### src/rtl/tag_array_pkg.sv
// Shared types for the tag-array initiator and the multi-way compare logic.
// A tag word is {valid, tag}; tag_hit() is the single definition of a match.
package tag_array_pkg;

  localparam int TAG_W = 9;

  typedef enum logic [1:0] {
    INIT  = 2'd0,
    IDLE  = 2'd1,
    FLUSH = 2'd2
  } tag_state_e;

  typedef struct packed {
    logic             valid;
    logic [TAG_W-1:0] tag;
  } tag_word_t;

  function automatic logic tag_hit(input tag_word_t w, input logic [TAG_W-1:0] tag);
    return w.valid && (w.tag == tag);
  endfunction

endpackage

### src/rtl/tag_array_ctrl.sv
// Single-way tag-array initiator: arbitrates flush/refill/lookup onto one RAM port,
// sweeps the array invalid after reset and on flush, and returns 1-cycle lookup results.
//
// state | meaning
// INIT  | post-reset sweep writing {0,'0} to every set
// IDLE  | serving flush start, refill and lookup (fixed priority in that order)
// FLUSH | explicit invalidation sweep, ack pulsed the cycle after the last set
module tag_array_ctrl
  import tag_array_pkg::*;
#(
  parameter int ADDR_WIDTH = 5,
  parameter int TAG_WIDTH  = TAG_W
) (
  input  logic                  clk,
  input  logic                  rst_n,
  input  logic                  lookup_req_i,
  output logic                  lookup_gnt_o,
  input  logic [ADDR_WIDTH-1:0] lookup_set_i,
  input  logic [TAG_WIDTH-1:0]  lookup_tag_i,
  output logic                  lookup_rvalid_o,
  output logic                  lookup_hit_o,
  input  logic                  refill_req_i,
  output logic                  refill_gnt_o,
  input  logic [ADDR_WIDTH-1:0] refill_set_i,
  input  logic [TAG_WIDTH-1:0]  refill_tag_i,
  input  logic                  flush_req_i,
  output logic                  flush_ack_o,
  output logic                  busy_o,
  output logic                  tag_req_o,
  output logic                  tag_write_o,
  output logic [ADDR_WIDTH-1:0] tag_addr_o,
  output logic [TAG_WIDTH:0]    tag_wdata_o,
  input  logic [TAG_WIDTH:0]    tag_rdata_i
);

  tag_state_e            state, state_nxt;
  logic [ADDR_WIDTH:0]   cnt, cnt_nxt, cnt_inc;
  logic                  sweep_done;
  logic                  flush_start;
  logic                  ack_set;
  logic                  rvalid_q;
  logic                  ack_q;
  logic [TAG_WIDTH-1:0]  tag_q;
  tag_word_t             rd_word;

  // The extra counter bit flags the last set without comparing against a wrapped value.
  assign cnt_inc    = cnt + (ADDR_WIDTH+1)'(1);
  assign sweep_done = cnt_inc[ADDR_WIDTH];

  // Hold off while a result is in flight, and in the ack cycle while the requester still holds req.
  assign flush_start  = (state == IDLE) && flush_req_i && !rvalid_q && !ack_q;
  assign refill_gnt_o = (state == IDLE) && refill_req_i && !flush_start;
  assign lookup_gnt_o = (state == IDLE) && lookup_req_i && !refill_req_i && !flush_start;

  assign busy_o          = (state != IDLE);
  assign flush_ack_o     = ack_q;
  assign lookup_rvalid_o = rvalid_q;

  always_comb begin
    rd_word.valid = tag_rdata_i[TAG_WIDTH];
    rd_word.tag   = TAG_W'(tag_rdata_i[TAG_WIDTH-1:0]);
    lookup_hit_o  = rvalid_q && tag_hit(rd_word, TAG_W'(tag_q));
  end

  always_comb begin
    state_nxt   = state;
    cnt_nxt     = cnt;
    ack_set     = 1'b0;
    tag_req_o   = 1'b0;
    tag_write_o = 1'b0;
    tag_addr_o  = cnt[ADDR_WIDTH-1:0];
    tag_wdata_o = '0;
    case (state)
      INIT, FLUSH: begin
        tag_req_o   = 1'b1;
        tag_write_o = 1'b1;
        cnt_nxt     = cnt_inc;
        if (sweep_done) begin
          state_nxt = IDLE;
          cnt_nxt   = '0;
          ack_set   = (state == FLUSH);
        end
      end
      IDLE: begin
        if (flush_start) begin
          // Set 0 is written in the start cycle so the sweep takes exactly 2**ADDR_WIDTH cycles.
          tag_req_o   = 1'b1;
          tag_write_o = 1'b1;
          cnt_nxt     = cnt_inc;
          state_nxt   = FLUSH;
        end else if (refill_gnt_o) begin
          tag_req_o   = 1'b1;
          tag_write_o = 1'b1;
          tag_addr_o  = refill_set_i;
          tag_wdata_o = {1'b1, refill_tag_i};
        end else if (lookup_gnt_o) begin
          tag_req_o  = 1'b1;
          tag_addr_o = lookup_set_i;
        end
      end
      default: begin
        state_nxt = INIT;
        cnt_nxt   = '0;
      end
    endcase
  end

  always_ff @(posedge clk or negedge rst_n) begin
    if (!rst_n) begin
      state    <= INIT;
      cnt      <= '0;
      rvalid_q <= 1'b0;
      ack_q    <= 1'b0;
      tag_q    <= '0;
    end else begin
      state    <= state_nxt;
      cnt      <= cnt_nxt;
      rvalid_q <= lookup_gnt_o;
      ack_q    <= ack_set;
      if (lookup_gnt_o) tag_q <= lookup_tag_i;
    end
  end

  flush_req_held_a: assert property (@(posedge clk) disable iff (!rst_n)
    (flush_req_i && !ack_q) |=> flush_req_i);

endmodule

### config.mk
export PLATFORM = ihp-sg13g2
export DESIGN_NAME = tag_array_ctrl
export DESIGN_NICKNAME = d
export VERILOG_FILES = /design/src/rtl/tag_array_pkg.sv /design/src/rtl/tag_array_ctrl.sv
export SDC_FILE = /design/constraint.sdc
export NUM_CORES = 1
export LEC_CHECK = 0
export BUFFER_PORTS_ARGS = -buffer_cell sg13g2_buf_1
export CORE_MARGIN = 20
export CORE_UTILIZATION = 48
export CTS_BUF_LIST = sg13g2_buf_8
export CTS_CLUSTER_DIAMETER = 50
export DETAILED_ROUTE_END_ITERATION = 8
export GPL_TIMING_DRIVEN = 1
export PLACE_DENSITY = 0.86
export SYNTH_ARGS = -nofsm -noshare
export SYNTH_HDL_FRONTEND = slang
export SYNTH_SLANG_ARGS = --single-unit
### constraint.sdc
create_clock -name clk -period 1.4 [get_ports clk]
set_input_delay 0.28 -clock clk [delete_from_list [all_inputs] [get_ports clk]]
set_output_delay 0.28 -clock clk [all_outputs]
set_load 0.03 [all_outputs]
### ihp-sg13g2_excerpts/config.mk
# Excerpt of ihp-sg13g2/config.mk
# The design's config.mk overrides what is set with ?=.
export DONT_USE_CELLS += \
sg13g2_lgcp_1 \
sg13g2_sighold \
sg13g2_slgcp_1 \
sg13g2_dfrbp_2
export MIN_ROUTING_LAYER    ?= Metal2
export MAX_ROUTING_LAYER    ?= Metal5
### ihp-sg13g2_excerpts/tech.lef
# Excerpt of ihp-sg13g2/lef/sg13g2_tech.lef
LAYER Metal1
  TYPE ROUTING ;
  DIRECTION HORIZONTAL ;
  PITCH 0.42 ;
  WIDTH 0.16 ;
END Metal1
LAYER Metal2
  TYPE ROUTING ;
  DIRECTION VERTICAL ;
  PITCH 0.48 ;
  WIDTH 0.20 ;
END Metal2
LAYER Metal3
  TYPE ROUTING ;
  DIRECTION HORIZONTAL ;
  PITCH 0.42 ;
  WIDTH 0.20 ;
END Metal3
LAYER Metal4
  TYPE ROUTING ;
  DIRECTION VERTICAL ;
  PITCH 0.48 ;
  WIDTH 0.20 ;
END Metal4
LAYER Metal5
  TYPE ROUTING ;
  DIRECTION HORIZONTAL ;
  PITCH 0.42 ;
  WIDTH 0.20 ;
END Metal5
# Excerpt of ihp-sg13g2/lef/sg13g2_stdcell.lef
SITE CoreSite
  CLASS CORE ;
  SIZE 0.48 BY 3.78 ;
END CoreSite
### ihp-sg13g2_excerpts/setRC.tcl
# Excerpt of ihp-sg13g2/setRC.tcl
# kohm/um and pF/um, for estimates until the routed wires are extracted.
set_layer_rc -layer Metal2 -resistance 2.53519E-03 -capacitance 1.69121E-04
set_layer_rc -layer Metal3 -resistance 1.54329E-03 -capacitance 1.82832E-04
set_layer_rc -layer Metal4 -resistance 6.31424E-04 -capacitance 1.66454E-04
set_layer_rc -layer Metal5 -resistance 6.84051E-04 -capacitance 8.57431E-05
set_wire_rc -signal -resistance 2.07259E-03 -capacitance 1.73072E-04
set_wire_rc -clock -resistance 2.48603E-03 -capacitance 1.44812E-04
### ihp-sg13g2_excerpts/cells.lib
/* Excerpt of the cell library that the flow read, with its values unchanged. Cells: for some kinds
   of gate, the type with the most total area after synthesis of run 1. Some cells of the worst
   setup path after synthesis of run 1 are included. Delay tables are given for some arcs of that
   path. Further tables are examples, with their first few index points only. Everything else is
   left out. */
/* ihp-sg13g2/lib/sg13g2_stdcell_typ_1p20V_25C.lib */
library (sg13g2_stdcell_typ_1p20V_25C) {
  delay_model : table_lookup;
  capacitive_load_unit (1,pf);
  leakage_power_unit : "1pW";
  time_unit : "1ns";
  voltage_unit : "1V";
  nom_temperature : 25;
  nom_voltage : 1.2;
  operating_conditions (sg13g2_stdcell_typ_1p20V_25C) {
    process : 1;
    temperature : 25;
    voltage : 1.2;
  }
  power_lut_template (POWER_7x7ds1) {
    variable_1 : input_transition_time;
    variable_2 : total_output_net_capacitance;
  }
  lu_table_template (TIMING_DELAY_7x7ds1) {
    variable_1 : input_net_transition;
    variable_2 : total_output_net_capacitance;
  }
  power_lut_template (passive_POWER_7x1ds1) {
    variable_1 : input_transition_time;
  }
  cell (sg13g2_and2_1) {
    area : 9.072;
    cell_leakage_power : 137.61;
    pin (X) {
      direction : "output";
      function : "(A*B)";
      timing () {
        related_pin : "B";
        timing_sense : positive_unate;
        timing_type : combinational;
        cell_rise (TIMING_DELAY_7x7ds1) {
          index_1 ("0.0186, 0.0966, 0.174, 0.3294, 0.6408, 1.263, 2.5074");
          index_2 ("0.001, 0.0234, 0.039, 0.0648, 0.108, 0.18, 0.3");
          values ( \
            "0.0708644, 0.139707, 0.183297, 0.254913, 0.374553, 0.573992, 0.906072", \
            "0.101782, 0.171414, 0.21506, 0.286705, 0.406499, 0.60576, 0.938076", \
            "0.12286, 0.19369, 0.237393, 0.309169, 0.428788, 0.628273, 0.960245", \
            "0.153264, 0.226618, 0.270243, 0.341977, 0.461873, 0.661303, 0.993491", \
            "0.194895, 0.275986, 0.319144, 0.390797, 0.510158, 0.709518, 1.04161", \
            "0.249501, 0.343695, 0.388548, 0.460117, 0.57928, 0.778562, 1.11102", \
            "0.321032, 0.436225, 0.485923, 0.559083, 0.679413, 0.879465, 1.2122" \
          );
        }
      }
    }
    pin (A) {
      direction : "input";
      capacitance : 0.00254256;
    }
    pin (B) {
      direction : "input";
      capacitance : 0.00253612;
    }
  }
  cell (sg13g2_buf_1) {
    area : 7.2576;
    pin (X) {
      direction : "output";
      function : "A";
      timing () {
        related_pin : "A";
        timing_sense : positive_unate;
        timing_type : combinational;
        cell_rise (TIMING_DELAY_7x7ds1) {
          index_1 ("0.0186, 0.0966, 0.174, 0.3294, 0.6408, 1.263, 2.5074");
          index_2 ("0.001, 0.0234, 0.039, 0.0648, 0.108, 0.18, 0.3");
          values ( \
            "0.0497009, 0.115315, 0.158891, 0.230819, 0.350969, 0.551218, 0.884669", \
            "0.0829743, 0.149228, 0.192875, 0.26469, 0.385024, 0.585176, 0.91895", \
            "0.103788, 0.170779, 0.214343, 0.286279, 0.406452, 0.606907, 0.940268", \
            "0.132908, 0.202704, 0.246186, 0.317797, 0.437829, 0.63809, 0.971759", \
            "0.172056, 0.249008, 0.292117, 0.363637, 0.483223, 0.683356, 1.01661", \
            "0.224761, 0.315172, 0.358203, 0.429152, 0.5489, 0.747993, 1.08054", \
            "0.295565, 0.406667, 0.45348, 0.525325, 0.64542, 0.845755, 1.1786" \
          );
        }
      }
    }
    pin (A) {
      direction : "input";
      capacitance : 0.00226339;
    }
  }
  cell (sg13g2_dfrbpq_1) {
    area : 48.9888;
    cell_leakage_power : 510.516;
    pin (Q) {
      direction : "output";
      function : "IQ";
      timing () {
        related_pin : "CLK";
        timing_sense : non_unate;
        timing_type : rising_edge;
        cell_rise (TIMING_DELAY_7x7ds1) {
          index_1 ("0.0186, 0.0966, 0.174, 0.3294, 0.6408, 1.263, 2.5074");
          index_2 ("0.001, 0.0234, 0.039, 0.0648, 0.108, 0.18, 0.3");
          values ( \
            "0.156312, 0.221556, 0.264872, 0.336742, 0.456284, 0.655461, 0.98727", \
            "0.193883, 0.259702, 0.303134, 0.374646, 0.494267, 0.693571, 1.02603", \
            "0.219552, 0.28525, 0.328671, 0.400172, 0.519756, 0.718981, 1.05283", \
            "0.258003, 0.323679, 0.367198, 0.438686, 0.558207, 0.75734, 1.0894", \
            "0.313349, 0.378983, 0.422406, 0.494019, 0.613563, 0.812697, 1.14462", \
            "0.389671, 0.455303, 0.498808, 0.570266, 0.689911, 0.889149, 1.22102", \
            "0.492522, 0.55849, 0.601935, 0.673454, 0.793027, 0.992345, 1.32417" \
          );
        }
      }
    }
    pin (CLK) {
      direction : "input";
      capacitance : 0.00276968;
      internal_power () {
        rise_power (passive_POWER_7x1ds1) {
          index_1 ("0.0186, 0.0966");
          values ( \
            "0.0110468, 0.0106605" \
          );
        }
      }
    }
    pin (D) {
      direction : "input";
      capacitance : 0.00141962;
    }
    pin (RESET_B) {
      direction : "input";
      capacitance : 0.00508666;
    }
    ff (IQ,IQN) {
      clear : "RESET_B'";
      clocked_on : "CLK";
      next_state : "D";
    }
  }
  cell (sg13g2_mux2_1) {
    area : 18.144;
    cell_leakage_power : 246.339;
    pin (X) {
      direction : "output";
      function : "(!S*A0)+(S*A1)";
      internal_power () {
        related_pin : "S";
        rise_power (POWER_7x7ds1) {
          index_1 ("0.0186, 0.0966, 0.174");
          index_2 ("0.001, 0.0234, 0.039");
          values ( \
            "0.00907677, 0.00945737, 0.00948487", \
            "0.00898543, 0.00934673, 0.00940513", \
            "0.00895423, 0.00924473, 0.00930633" \
          );
        }
      }
    }
    pin (A0) {
      direction : "input";
      capacitance : 0.00278055;
    }
    pin (A1) {
      direction : "input";
      capacitance : 0.00288461;
    }
    pin (S) {
      direction : "input";
      capacitance : 0.00505031;
    }
  }
  cell (sg13g2_nand3_1) {
    area : 9.072;
    cell_leakage_power : 87.1848;
    pin (Y) {
      direction : "output";
      function : "!(A*B*C)";
    }
    pin (A) {
      direction : "input";
      capacitance : 0.00287977;
    }
    pin (B) {
      direction : "input";
      capacitance : 0.00300949;
    }
    pin (C) {
      direction : "input";
      capacitance : 0.00297917;
    }
  }
  cell (sg13g2_xnor2_1) {
    area : 14.5152;
    cell_leakage_power : 194.767;
    pin (Y) {
      direction : "output";
      function : "!(A^B)";
    }
    pin (A) {
      direction : "input";
      capacitance : 0.00562179;
    }
    pin (B) {
      direction : "input";
      capacitance : 0.00508831;
    }
  }
}
; Word-level counts from Yosys, hierarchy flattened
; Index checks and enable logic that the tools add are counted.
[classes]
addsub = 1
eq_ne = 6
muxes = 22
reduce_logical = 17
[ops]
columns = op, count
row1 = 10-bit 2-to-1 mux, 3
row2 = 5-bit 2-to-1 mux, 5
row3 = 6-bit case mux with 2 select lines, 1
row4 = 1-bit logical AND, 10
row5 = 9-bit equality test, 1
row6 = 1-bit 2-to-1 mux, 7
row7 = "6-bit by 1-bit adder with 6-bit output, second input constant", 1
row8 = 6-bit 2-to-1 mux, 1
row9 = 1-bit logical NOT, 4
row10 = 2-bit 2-to-1 mux, 2
row11 = "2-bit inequality test, second input constant", 2
row12 = 1-bit case mux with 2 select lines, 2
row13 = 2-bit case mux with 2 select lines, 1
row14 = "2-bit by 1-bit equality test with 1-bit output, second input constant", 1
row15 = "2-bit equality test, second input constant", 1
row16 = 2-bit logical NOT, 1
row17 = "2-bit by 1-bit inequality test with 1-bit output, second input constant", 1
row18 = 2-bit AND reduction, 1
row19 = 2-bit OR reduction, 1
[totals]
ff_bits = 19
in_bits = 43
output_inout_bits = 23
word_cells = 51

; Depth between registers and ports, before layout
; Gate-level depths: netlist of run 1.
[logic_depth]
ltp_word = 10
mapped_depth = 6
ltp_nobuf = 5

; Worst setup path after synthesis of run 1
; Ideal clock, no wire load.
[synth_timing]
path_kind = register -> output
startpoint = reg ack_q, in the netlist flush_ack_o
endpoint = out tag_wdata_o[0]
t_arrival_ns = 1.022
slack_ns = 0.098
path_stages_with_launch = 5
n_path_buf = 1
path_cell_list = dfrbpq_1 -> inv_1 -> a21oi_1 -> buf_1 -> and2_1
[synth_via]
elab_chain_len = 7
[synth_rtl]
columns = element, line_no
row1 = start: declaration, tag_array_ctrl.sv:42  ; logic ack_q;
row2 = start signal: assignment, tag_array_ctrl.sv:119  ; ack_q <= ack_set;
row3 = 1-bit logical NOT, tag_array_ctrl.sv:51  ; assign flush_start = (state == IDLE) && flush_req_i && !rvalid_q && !ack_q;
row4 = 1-bit logical AND, tag_array_ctrl.sv:51
row5 = 1-bit logical NOT, tag_array_ctrl.sv:52  ; assign refill_gnt_o = (state == IDLE) && refill_req_i && !flush_start;
row6 = 1-bit logical AND, tag_array_ctrl.sv:52
row7 = via refill_gnt_o, tag_array_ctrl.sv:23  ; output logic refill_gnt_o,
row8 = 10-bit 2-to-1 mux, tag_array_ctrl.sv:91  ; end else if (refill_gnt_o) begin
row9 = 10-bit 2-to-1 mux, tag_array_ctrl.sv:85  ; if (flush_start) begin
row10 = 10-bit 2-to-1 mux, tag_array_ctrl.sv:73  ; case (state)
row11 = end: declaration, tag_array_ctrl.sv:32  ; output logic [TAG_WIDTH:0] tag_wdata_o,
; The timed path passes the listed nets, and every way through them passes these cells.

; Worst setup path in the final report of run 1
[layout_timing]
startpoint = reg state[0]
endpoint = out tag_addr_o[0]
[layout_via]
elab_chain_len = 10
elab_cells_between_ends = 14
[layout_rtl]
columns = element, line_no
row1 = start: declaration, tag_array_ctrl.sv:36  ; tag_state_e state, state_nxt;
row2 = start signal: assignment, tag_array_ctrl.sv:116  ; state <= state_nxt;
row3 = 2-bit by 1-bit equality test with 1-bit output (*), n/a
row4 = 1-bit logical AND (3 in a row), tag_array_ctrl.sv:51
row5 = 1-bit logical NOT, "tag_array_ctrl.sv:52, tag_array_ctrl.sv:53"
row6 = 1-bit logical AND, tag_array_ctrl.sv:53  ; assign lookup_gnt_o = (state == IDLE) && lookup_req_i && !refill_req_i && !flush_start;
row7 = 5-bit 2-to-1 mux, tag_array_ctrl.sv:96  ; end else if (lookup_gnt_o) begin
row8 = 5-bit 2-to-1 mux, tag_array_ctrl.sv:91
row9 = 5-bit 2-to-1 mux, tag_array_ctrl.sv:85
row10 = 5-bit 2-to-1 mux (*), tag_array_ctrl.sv:73
row11 = end: declaration, tag_array_ctrl.sv:31  ; output logic [ADDR_WIDTH-1:0] tag_addr_o,
; Every way passes the cells marked *; elsewhere a longest branch is shown, timed or not.

; Cells and area after synthesis of run 1, for the excerpt's cell types
[synth_cells_by_type]
columns = lib_cell, count, total_area_um2
row1 = dfrbpq_1, 19, 930.8
row2 = mux2_1, 9, 163.3
row3 = xnor2_1, 10, 145.2
row4 = and2_1, 13, 117.9
row5 = nand3_1, 12, 108.9
row6 = buf_1, 3, 21.8
row7 = types not in the excerpt (22), 64, 645.7
row8 = total, 130, 2133.5

; Worst setup path after synthesis of run 1, arc by arc
; Ideal clock, no wire load.
[synth_launch]
path_kind = register -> output
launch_clock_arrival_ns = 0.0000
[synth_path_arcs]
columns = lib_cell, pins, edges, in_slew_ns, fanout, load_pF, arc_delay_ns
row1 = dfrbpq_1, CLK->Q, rise->rise, 0.0000, 5, 0.0429, 0.2665
row2 = inv_1, A->Y, rise->fall, 0.1811, 3, 0.0118, 0.1006
row3 = a21oi_1, A1->Y, fall->rise, 0.0721, 6, 0.0182, 0.1691
row4 = buf_1, A->X, rise->rise, 0.1773, 11, 0.0556, 0.2613
row5 = and2_1, B->X, rise->rise, 0.2340, 1, 0.0300, 0.2249
[synth_capture]
t_arrival_ns = 1.0224
required_ns = 1.1200
slack_ns = 0.0976

==> run summary, run 1 <==
IO Port Bufs -> 65
Pint -> 1.27 mW
CORE AREA -> 4010 um2
fmax -> 739 MHz
Die ar. -> 11,400 um2
Final Critical Period -> 1.35 ns
Avg Inst Size Synth -> 16.4 um2
type of the tightest min-delay check -> reg2reg
CTS H-tree depth -> 2
nets -> 258
Worst VDD drop -> 7.04 mV
Clock Skew -> 0.00297 ns
critical path peak fanout -> 8
slowest cell delay on critical path -> 0.19 ns
Reg power frac -> 0.552
vias in the first global route -> 1,232
register area -> 931 um2
Max-Slew Margin vs Limit -> 0.888
grt total ovfl -> 0
Detail Route Antenna Nets -> 0
switching part of the total power -> 0.240
final instance area -> 2850 um2
fin cells -> 214
GRT Total Usage -> 0.0730
chip height -> 107 um
part of the power in the clock network -> 0.242
post-DP HPWL -> 4830 um
total CTS buffers -> 5
Critical Path Sink Type -> output pin
WP buf/inv -> 2
# fillers -> 205
CTS tree -> built
CTS max path bufs -> 2
final worst path period share -> 0.967
switching power -> 0.402 mW
Setup crit start -> state[0]$_DFFE_PN0P_
Initial Util -> 0.533
internal reg-to-reg setup slack -> 0.16 ns
Syn Inst Count -> 130
worst hold path startpoint -> tag_q[5]$_DFFE_PN0P_
IO Count -> 66
area of the multi-input gates -> 1120 um2
Cell Pwr Density -> 588 nW/um2
Placed Cells -> 206
drt pass-1 iters -> 4
clock root cell -> buf_8
vias per inst -> 5.77
row cnt -> 16
crit-path cells -> nor2b_2, o21ai_1, buf_4, a22oi_1, nand3_1, buf_2
final hold vios -> 0
Tapcells -> 0
worst setup margin -> 0.0461 ns
DRT Wirelength -> 5680 um
diode count -> 0
worst-skew pair later-pin latency -> 0.14 ns
routability congestion estimate from global placement -> 0.478
DRC errors left -> 0
startpoint types -> flop
Clock Sinks -> 19
CP top delay family -> simple AND/OR/NAND/NOR gates
setup violators final -> 0
CTS hold repair buffers -> 0
worst r2r src -> state[0]$_DFFE_PN0P_
initial antenna violation count -> 0
largest net degree at the start of global routing -> 9
Crit path arrival time -> 1.07 ns
synth unique cells -> 28
Mapped Area -> 2130 um2
Max Cap Violations -> 0
total vias in the final route -> 1,235
pre-CTS setup slack -> 0.0700 ns
die width -> 107 um
post-synthesis sequential area ratio -> 0.436
Cell Area, Placed -> 2690 um2
status -> finished, final reports clean
Clk pin slew, worst setup/hold paths -> 0.02 ns
max-slew violations -> 0
first-pass GRT wire length -> 8650 um
share of cells above drive strength 1 -> 0.0841
Slowest-stage cell, CP -> dfrbpq_1
Req. time, crit path -> 1.12 ns
Gate power share -> 0.206
Area Overhead vs Synth -> 33.4%
flop and latch count out of synthesis -> 19
worst slew pin tran -> 0.282 ns
WL per Instance -> 26.6 um
max-fanout violation count -> 0
kind of critical path -> reg2out
LEAKAGE -> 87.3 nW
Iter 0 DRT Violations -> 120
Ys Warns -> 1
syn_nets -> 173
Total Power -> 1.67 mW
[path summary, 6_finish.rpt]
path,endpoint,cells past startpoint
hold / removal,tag_q[5]$_DFFE_PN0P_,1
setup reg to reg,tag_q[6]$_DFFE_PN0P_,6
setup / recovery,tag_addr_o[0],6
max in group asynchronous,flush_ack_o$_DFF_PN0_,3
hold reg to reg,tag_q[5]$_DFFE_PN0P_,1
min in group asynchronous,tag_q[7]$_DFFE_PN0P_,2
[layout make-up]
cell class | count | area share
Multi-Input combinational cell | 101 | 0.393
Sequential cell | 19 | 0.327
Timing Repair Buffer | 82 | 0.223
Clock buffer | 5 | 0.0414
Inverter | 6 | 0.0134
Clock inverter | 1 | 0.00191
[cell usage after synthesis (all sizes together)]
master,number,area share
a21oi,6,0.028
a221oi,2,0.014
a22oi,6,0.031
and2,13,0.055
and4,2,0.014
buf,4,0.021
dfrbpq,19,0.44
inv,6,0.018
mux2,9,0.077
nand2,5,0.017
nand2b,1,0.0043
nand3,12,0.051
nand3b,7,0.042
nand4,2,0.010
nor2,7,0.024
nor2b,2,0.010
nor3,3,0.013
nor4,1,0.0051
o21ai,9,0.038
or2,1,0.0051
or3,2,0.013
xnor2,10,0.068
xor2,1,0.0068
[stage by stage]
step | hold WS [ns] | setup TNS (ns) | utilization
global placement | 0.318 | 0 | 0.670
finish | 0.323 | 0 | 0.711
floorplan | 0.307 | 0 | -
global route | 0.331 | -0.0474 | 0.711
detailed placement | 0.320 | 0 | 0.672
CTS | 0.327 | 0 | 0.702
[what timing repair did]
| item | CTS | global route |
|---|---|---|
| resized for setup | 0 | 6 |
| setup buffers | 0 | 2 |
| setup endpoints to repair | 0 | 7 |
[power by group through the flow]
stage / logic (mW) / registers, mW / clock network, mW
floorplan: 0.222 / 0.907 / 0
global placement: 0.317 / 0.924 / 0
detailed placement: 0.328 / 0.926 / 0
CTS: 0.330 / 0.923 / 0.411
global route: 0.382 / 0.934 / 0.438
finish: 0.346 / 0.924 / 0.405
[state kept, by name (all words and copies together), names as in the netlist]
| name | flops |
|---|---|
| flush_ack_o | 1 |
| lookup_rvalid_o | 1 |
| cnt | 6 |
| state | 2 |
| tag_q | 9 |
[cell families after synthesis]
logic type,Yosys count,synth area share
AOI/OAI and AO/OA,23,0.110
xor gates and xnor gates,11,0.0748
buffers and inverters,10,0.0391
DFF,19,0.436
muxes,9,0.0765
and+or+nand+nor,58,0.263
[worst register-to-register path, delay by kind of cell (launching register included)]
| family | cells | stage delay [ns] |
|---|---|---|
| AO/OA/AOI/OAI | 1 | 0.14 |
| buffers and inverters | 2 | 0.24 |
| flip-flops | 1 | 0.19 |
| multiplexers | 1 | 0.20 |
| AND/OR/NAND/NOR | 2 | 0.34 |
[placed cells by master (no fill, tap or decap), drive strengths merged]
cell type / instances
a21oi: 6
a221oi: 2
a22oi: 6
and2: 13
and4: 2
buf: 87
dfrbpq: 19
inv: 7
mux2: 9
nand2: 5
nand2b: 1
nand3: 12
nand3b: 7
nand4: 2
nor2: 7
nor2b: 2
nor3: 3
nor4: 1
o21ai: 9
or2: 1
or3: 2
xnor2: 10
xor2: 1
[per-layer routing]
metal | up-vias | GRT usage | part of all wire | routed length, um
Metal1 | 650 | - | - | -
Metal2 | 537 | 0.227 | 0.69 | 3910
Metal3 | 46 | 0.0816 | 0.27 | 1540
Metal4 | 2 | 0.00348 | 0.040 | 225
Metal5 | - | 0 | 0.00035 | 2
Note: power is estimated with default switching activity, not from simulation.
==> run 2: changes to the inputs <==
BUFFER_PORTS_ARGS = -buffer_cell sg13g2_buf_4   (was -buffer_cell sg13g2_buf_1)
==> run 2 against run 1 <==
Compared with the run above:
- clock skew down 0.00094 ns
- cell area up 15%
- critical path depth unchanged
- sequential power up 0.4%
- wire length up 7.4%
- total power up 4.6%
- hold slack better by 0.0043 ns
- first-iteration DRC count up 16%
- sequential share of layout area down 4.2 points
- die area unchanged
- fmax up 2.6%
- critical endpoint unchanged
==> run summary, run 2 (synthesis results as in run 1) <==
status -> finished, final reports clean
kind of critical path -> in2out
setup TNS -> 0 ns
Max Used Layer -> Metal5
CTS max path bufs -> 2
CTS tree -> built
Initial Util -> 0.533
chip height -> 107 um
GRT Total Usage -> 0.0784
nets -> 255
Final Critical Period -> 1.32 ns
# fillers -> 161
CTS hold repair buffers -> 0
LEAKAGE -> 76.8 nW
Clk pin slew, worst setup/hold paths -> 0.03 ns
CTS H-tree depth -> 2
Max-Slew Margin vs Limit -> 0.872
Max Cap Violations -> 0
largest net degree at the start of global routing -> 9
Area Overhead vs Synth -> 53.4%
Clock Sinks -> 19
Top Registers -> tag_q x9, cnt x6, state x2
worst-skew pair later-pin latency -> 0.14 ns
setup violators final -> 0
Total Power -> 1.75 mW
IO Port Bufs -> 65
Detail Route Metal4 WL -> 147 um
Tapcells -> 0
worst slew pin tran -> 0.321 ns
Metal3 wire length -> 1790 um
die width -> 107 um
diode count -> 0
fmax -> 758 MHz
Slowest-stage cell, CP -> nor2b_1
Clock Skew -> 0.00203 ns
IO Count -> 66
initial antenna violation count -> 0
vias in the first global route -> 1,261
post-DP HPWL -> 5270 um
RSZ-0062 raised after global routing -> yes
R2R depth -> 6
max-fanout violation count -> 0
Crit path arrival time -> 1.04 ns
final worst path period share -> 0.943
Detail Route Antenna Nets -> 0
commonest non-fill, non-tap cell in the layout -> buf_4
total CTS buffers -> 5
Largest register FFs -> 9
CP most frequent cell -> buf_4
Critical Path Sink Type -> output pin
critical path peak fanout -> 8
total vias in the final route -> 1,239
crit-path cells -> buf_4, nor2b_1, a21oi_2, a22oi_1, nand3_1, buf_4
CORE AREA -> 4010 um2
routed length on Metal2 -> 4150 um
DRC errors left -> 0
first-pass GRT wire length -> 9380 um
Req. time, crit path -> 1.12 ns
Die ar. -> 11,400 um2
share of cells above drive strength 1 -> 0.374
vias per inst -> 5.87
WL per Instance -> 28.9 um
slowest cell delay on critical path -> 0.18 ns
Cell Pwr Density -> 535 nW/um2
startpoint types -> input port
drt pass-1 iters -> 4
grt total ovfl -> 0
clock root cell -> buf_8
DRT Wirelength -> 6100 um
final hold vios -> 0
largest register by flop count -> tag_q
type of the tightest min-delay check -> reg2reg
commonest cells after routing, fill and taps aside -> buf_4 (66), dfrbpq_1 (18), and2_1 (13)
routability congestion estimate from global placement -> 0.481
row cnt -> 16
hold path depth -> 1
max-slew violations -> 0
Worst VDD drop -> 6.83 mV
Iter 0 DRT Violations -> 139
run 2: changes by cell type in the layout (fill, tap and decap cells not counted), sizes merged:
| cell | before | now |
|---|---|---|
| buf | 87 | 84 |
run 2: path summary, 6_finish.rpt:
| kind | slack (ns) | from | endpoint |
|---|---|---|---|
| worst max-delay path | 0.08 | flush_req_i | tag_addr_o[0] |
| worst min-delay path | 0.33 | tag_q[2]$_DFFE_PN0P_ | tag_q[2]$_DFFE_PN0P_ |
| worst max register to register | 0.17 | state[0]$_DFFE_PN0P_ | tag_q[4]$_DFFE_PN0P_ |
| worst min register to register | 0.33 | tag_q[2]$_DFFE_PN0P_ | tag_q[2]$_DFFE_PN0P_ |
| max in group asynchronous | 0.80 | rst_n | tag_q[5]$_DFFE_PN0P_ |
| min in group asynchronous | 0.35 | rst_n | tag_q[6]$_DFFE_PN0P_ |
run 2: worst max-delay path, delay by kind of cell:
kind                   cells  cell delay, ns
AO/OA/AOI/OAI              2            0.28
buffers and inverters      2            0.19
AND/OR/NAND/NOR            2            0.29
run 2: through the flow:
stage,instances,setup WS [ns],hold WS [ns],area [um2],utilization
after floorplan,130,0.0976,0.307,2130,-
after global placement,203,0.0378,0.317,3120,0.779
after global routing,211,-0.0123,0.327,3270,0.817
after CTS,209,0.0218,0.328,3250,0.811
final,211,0.0800,0.327,3270,0.817
after detailed placement,203,-0.0120,0.321,3120,0.779
run 2: final cells by class:
| type | instances | area, um2 | share of cell area |
|---|---|---|---|
| multi-input combinational | 101 | 1120 | 0.344 |
| timing repair buffer | 79 | 1050 | 0.322 |
| sequential | 19 | 933 | 0.285 |
| clock buffer | 5 | 118 | 0.0360 |
| inverter | 6 | 38.1 | 0.0116 |
| clock inverter | 1 | 5.44 | 0.00166 |
run 2: power breakdown:
part           internal [mW]  switching, mW
combinational          0.220          0.196
clock                  0.265          0.143
sequential             0.852         0.0761
run 2: metal layers:
metal / GRT usage / vias up
Metal1: - / 637
Metal2: 0.246 / 565
Metal3: 0.0885 / 35
Metal4: 0 / 2
Metal5: 0 / -
run 2: timing repair:
item	in CTS	in global routing
setup endpoints to repair	7	13
setup buffers	0	2
gates resized for setup	1	3
pin swaps	0	0
==> run 3: changes to the inputs <==
ABC_AREA = 1   (was default)
CORE_UTILIZATION = 40   (was 48)
PLACE_DENSITY = 0.74   (was 0.86)
==> run 3 against run 2 <==
Compared with the run above:
- count of clock-buffer cells in the layout is the same
- final cell count grew 11%
- sequential power grew 2%
- non-clock buffer count grew 1
- global-route usage shrank 1.6 points
- clock power is essentially flat
- register-to-register slack gained 0.12 ns
- synthesized area shrank 1.0%
- flip-flop and latch count is the same
==> run summary, run 3 <==
initial antenna violation count -> 0
Detail Route Metal4 WL -> 123 um
flop and latch count out of synthesis -> 19
part of the power in the clock network -> 0.210
Clock Sinks -> 19
synth unique cells -> 23
Worst VDD drop -> 3.24 mV
routed length on Metal2 -> 3180 um
worst setup margin -> 0.0500 ns
row cnt -> 18
Avg Inst Size Synth -> 13.7 um2
share of the synthesized area in the top cell type -> 0.441
switching power -> 0.510 mW
nets -> 279
vias per inst -> 5.25
Ys Warns -> 1
Syn Inst Count -> 154
Placed Cells -> 226
die width -> 113 um
setup TNS -> 0 ns
max-fanout violation count -> 0
chip height -> 113 um
pre-CTS setup slack -> 0.0133 ns
Req. time, crit path -> 1.12 ns
post-DP HPWL -> 4790 um
Reg power frac -> 0.486
first-pass GRT wire length -> 8380 um
startpoint types -> flop
Clock Skew -> 0.00414 ns
largest register by flop count -> tag_q
diode count -> 0
setup violators final -> 0
fin cells -> 235
Gate power share -> 0.304
Area Overhead vs Synth -> 52.1%
WP buf/inv -> 4
Top Registers -> tag_q x9, cnt x6, state x2
share of cells above drive strength 1 -> 0.353
largest net degree at the start of global routing -> 9
IO Count -> 66
Slowest-stage cell, CP -> dfrbpq_2
most used flip-flop cell after synthesis -> dfrbpq_1
Clk pin slew, worst setup/hold paths -> 0.02 ns
CTS max path bufs -> 2
Cell Pwr Density -> 605 nW/um2
fmax -> 741 MHz
syn_nets -> 197
Max-Slew Margin vs Limit -> 0.899
Detail Route Antenna Nets -> 0
RSZ-0062 raised after global routing -> yes
crit-path cells -> inv_4, nor2_2, inv_4, nor2_2, nand3_1, buf_2, nand3_1, nand3_1, buf_4
Crit path arrival time -> 1.07 ns
total CTS buffers -> 5
Mapped Area -> 2110 um2
post-synthesis sequential area ratio -> 0.441
routability congestion estimate from global placement -> 0.487
Final Critical Period -> 1.35 ns
drt pass-1 iters -> 4
commonest cells after routing, fill and taps aside -> buf_4 (65), nand2_1 (27), inv_1 (21)
LEAKAGE -> 132 nW
leading cell type by number of instances after synthesis -> nand2_1
dominant cell type by area after synthesis -> dfrbpq_1
vias in the first global route -> 1,259
Total Power -> 1.94 mW
Hold Slack -> 0.298 ns
Metal3 wire length -> 2240 um
CTS tree -> built
kind of critical path -> reg2out
WL per Instance -> 23.6 um
status -> finished, final reports clean
Tapcells -> 0
CP top delay family -> simple AND/OR/NAND/NOR gates
DRC errors left -> 0
final hold vios -> 0
Largest register FFs -> 9
DRT Wirelength -> 5540 um
worst slew pin tran -> 0.253 ns
Critical Path Sink Type -> output pin
Initial Util -> 0.428
total vias in the final route -> 1,233
clock root cell -> buf_8
Max Cap Violations -> 0
CTS H-tree depth -> 2
Pint -> 1.43 mW
type of the tightest min-delay check -> reg2reg
IO Port Bufs -> 65
synth top area cells -> dfrbpq_1 (44%), nand2_1 (9.6%), nand3_1 (6.9%)
commonest non-fill, non-tap cell in the layout -> buf_4
CORE AREA -> 4930 um2
grt total ovfl -> 0
Die ar. -> 12,700 um2
GRT Total Usage -> 0.0625
critical path peak fanout -> 4
cell types with the highest counts after synthesis -> nand2_1 (28), inv_1 (21), dfrbpq_1 (19)
Iter 0 DRT Violations -> 79
final worst path period share -> 0.964
max-slew violations -> 0
CP most frequent cell -> nand3_1
slowest cell delay on critical path -> 0.19 ns
worst-skew pair later-pin latency -> 0.14 ns
switching part of the total power -> 0.263
run 3: routing by layer:
metal / vias up / part of all wire / track usage
Metal5: - / 0 / 0
Metal2: 535 / 0.57 / 0.167
Metal3: 29 / 0.40 / 0.0925
Metal1: 669 / - / -
Metal4: 0 / 0.022 / 0
run 3: power by group through the flow:
| stage | logic [mW] | registers [mW] | clock network, mW |
|---|---|---|---|
| floorplan | 0.336 | 0.938 | 0 |
| global placement | 0.573 | 0.945 | 0 |
| detailed placement | 0.588 | 0.948 | 0 |
| CTS | 0.593 | 0.943 | 0.419 |
| global route | 0.653 | 0.952 | 0.446 |
| finish | 0.591 | 0.944 | 0.409 |
run 3: area by class of cell:
| cell class | count | area, um2 |
|---|---|---|
| fill | 271 | 1720 |
| timing repair buffer | 80 | 1060 |
| multi-input combinational | 106 | 956 |
| sequential | 19 | 933 |
| inverter | 24 | 145 |
| clock buffer | 5 | 118 |
| clock inverter | 1 | 5.44 |
run 3: timing repair:
action | CTS | global route
setup buffers | 2 | 2
pin swaps | 2 | 3
setup endpoints to repair | 5 | 15
resized for setup | 3 | 3
hold buffers | 0 | 0
endpoints found under the hold margin | 0 | 0
run 3: through the flow:
stage               area (um2)   util
floorplan                 2110      -
global route              3210  0.652
detailed placement        3050  0.618
global placement          3050  0.618
CTS                       3190  0.648
finish                    3210  0.652
run 3: tightest hold or removal path, cell delays in order, from the launching register on:
cell	delay (ns)
dfrbpq_1	0.18
nand2_1	0.04
o21ai_1	0.04
run 3: cell families (layout without fill, tap and decap cells):
group,count (synthesis),count (layout),synth area share
DFF,19,19,0.441
AOI/OAI and AO/OA,22,22,0.102
buffers and inverters,29,110,0.112
and+or+nand+nor,78,78,0.304
xor gates and xnor gates,6,6,0.0412
run 3: worst paths after layout:
path	startpoint	endpoint	slack [ns]	cells after the start
max	state[0]$_DFFE_PN0P_	tag_addr_o[0]	0.05	9
min	tag_q[2]$_DFFE_PN0P_	tag_q[2]$_DFFE_PN0P_	0.30	2
max in group asynchronous	rst_n	state[1]$_DFFE_PN0P_	0.76	2
max reg2reg	state[0]$_DFFE_PN0P_	tag_q[1]$_DFFE_PN0P_	0.29	8
min in group asynchronous	rst_n	lookup_rvalid_o$_DFF_PN0_	0.34	1
min reg2reg	tag_q[2]$_DFFE_PN0P_	tag_q[2]$_DFFE_PN0P_	0.30	2
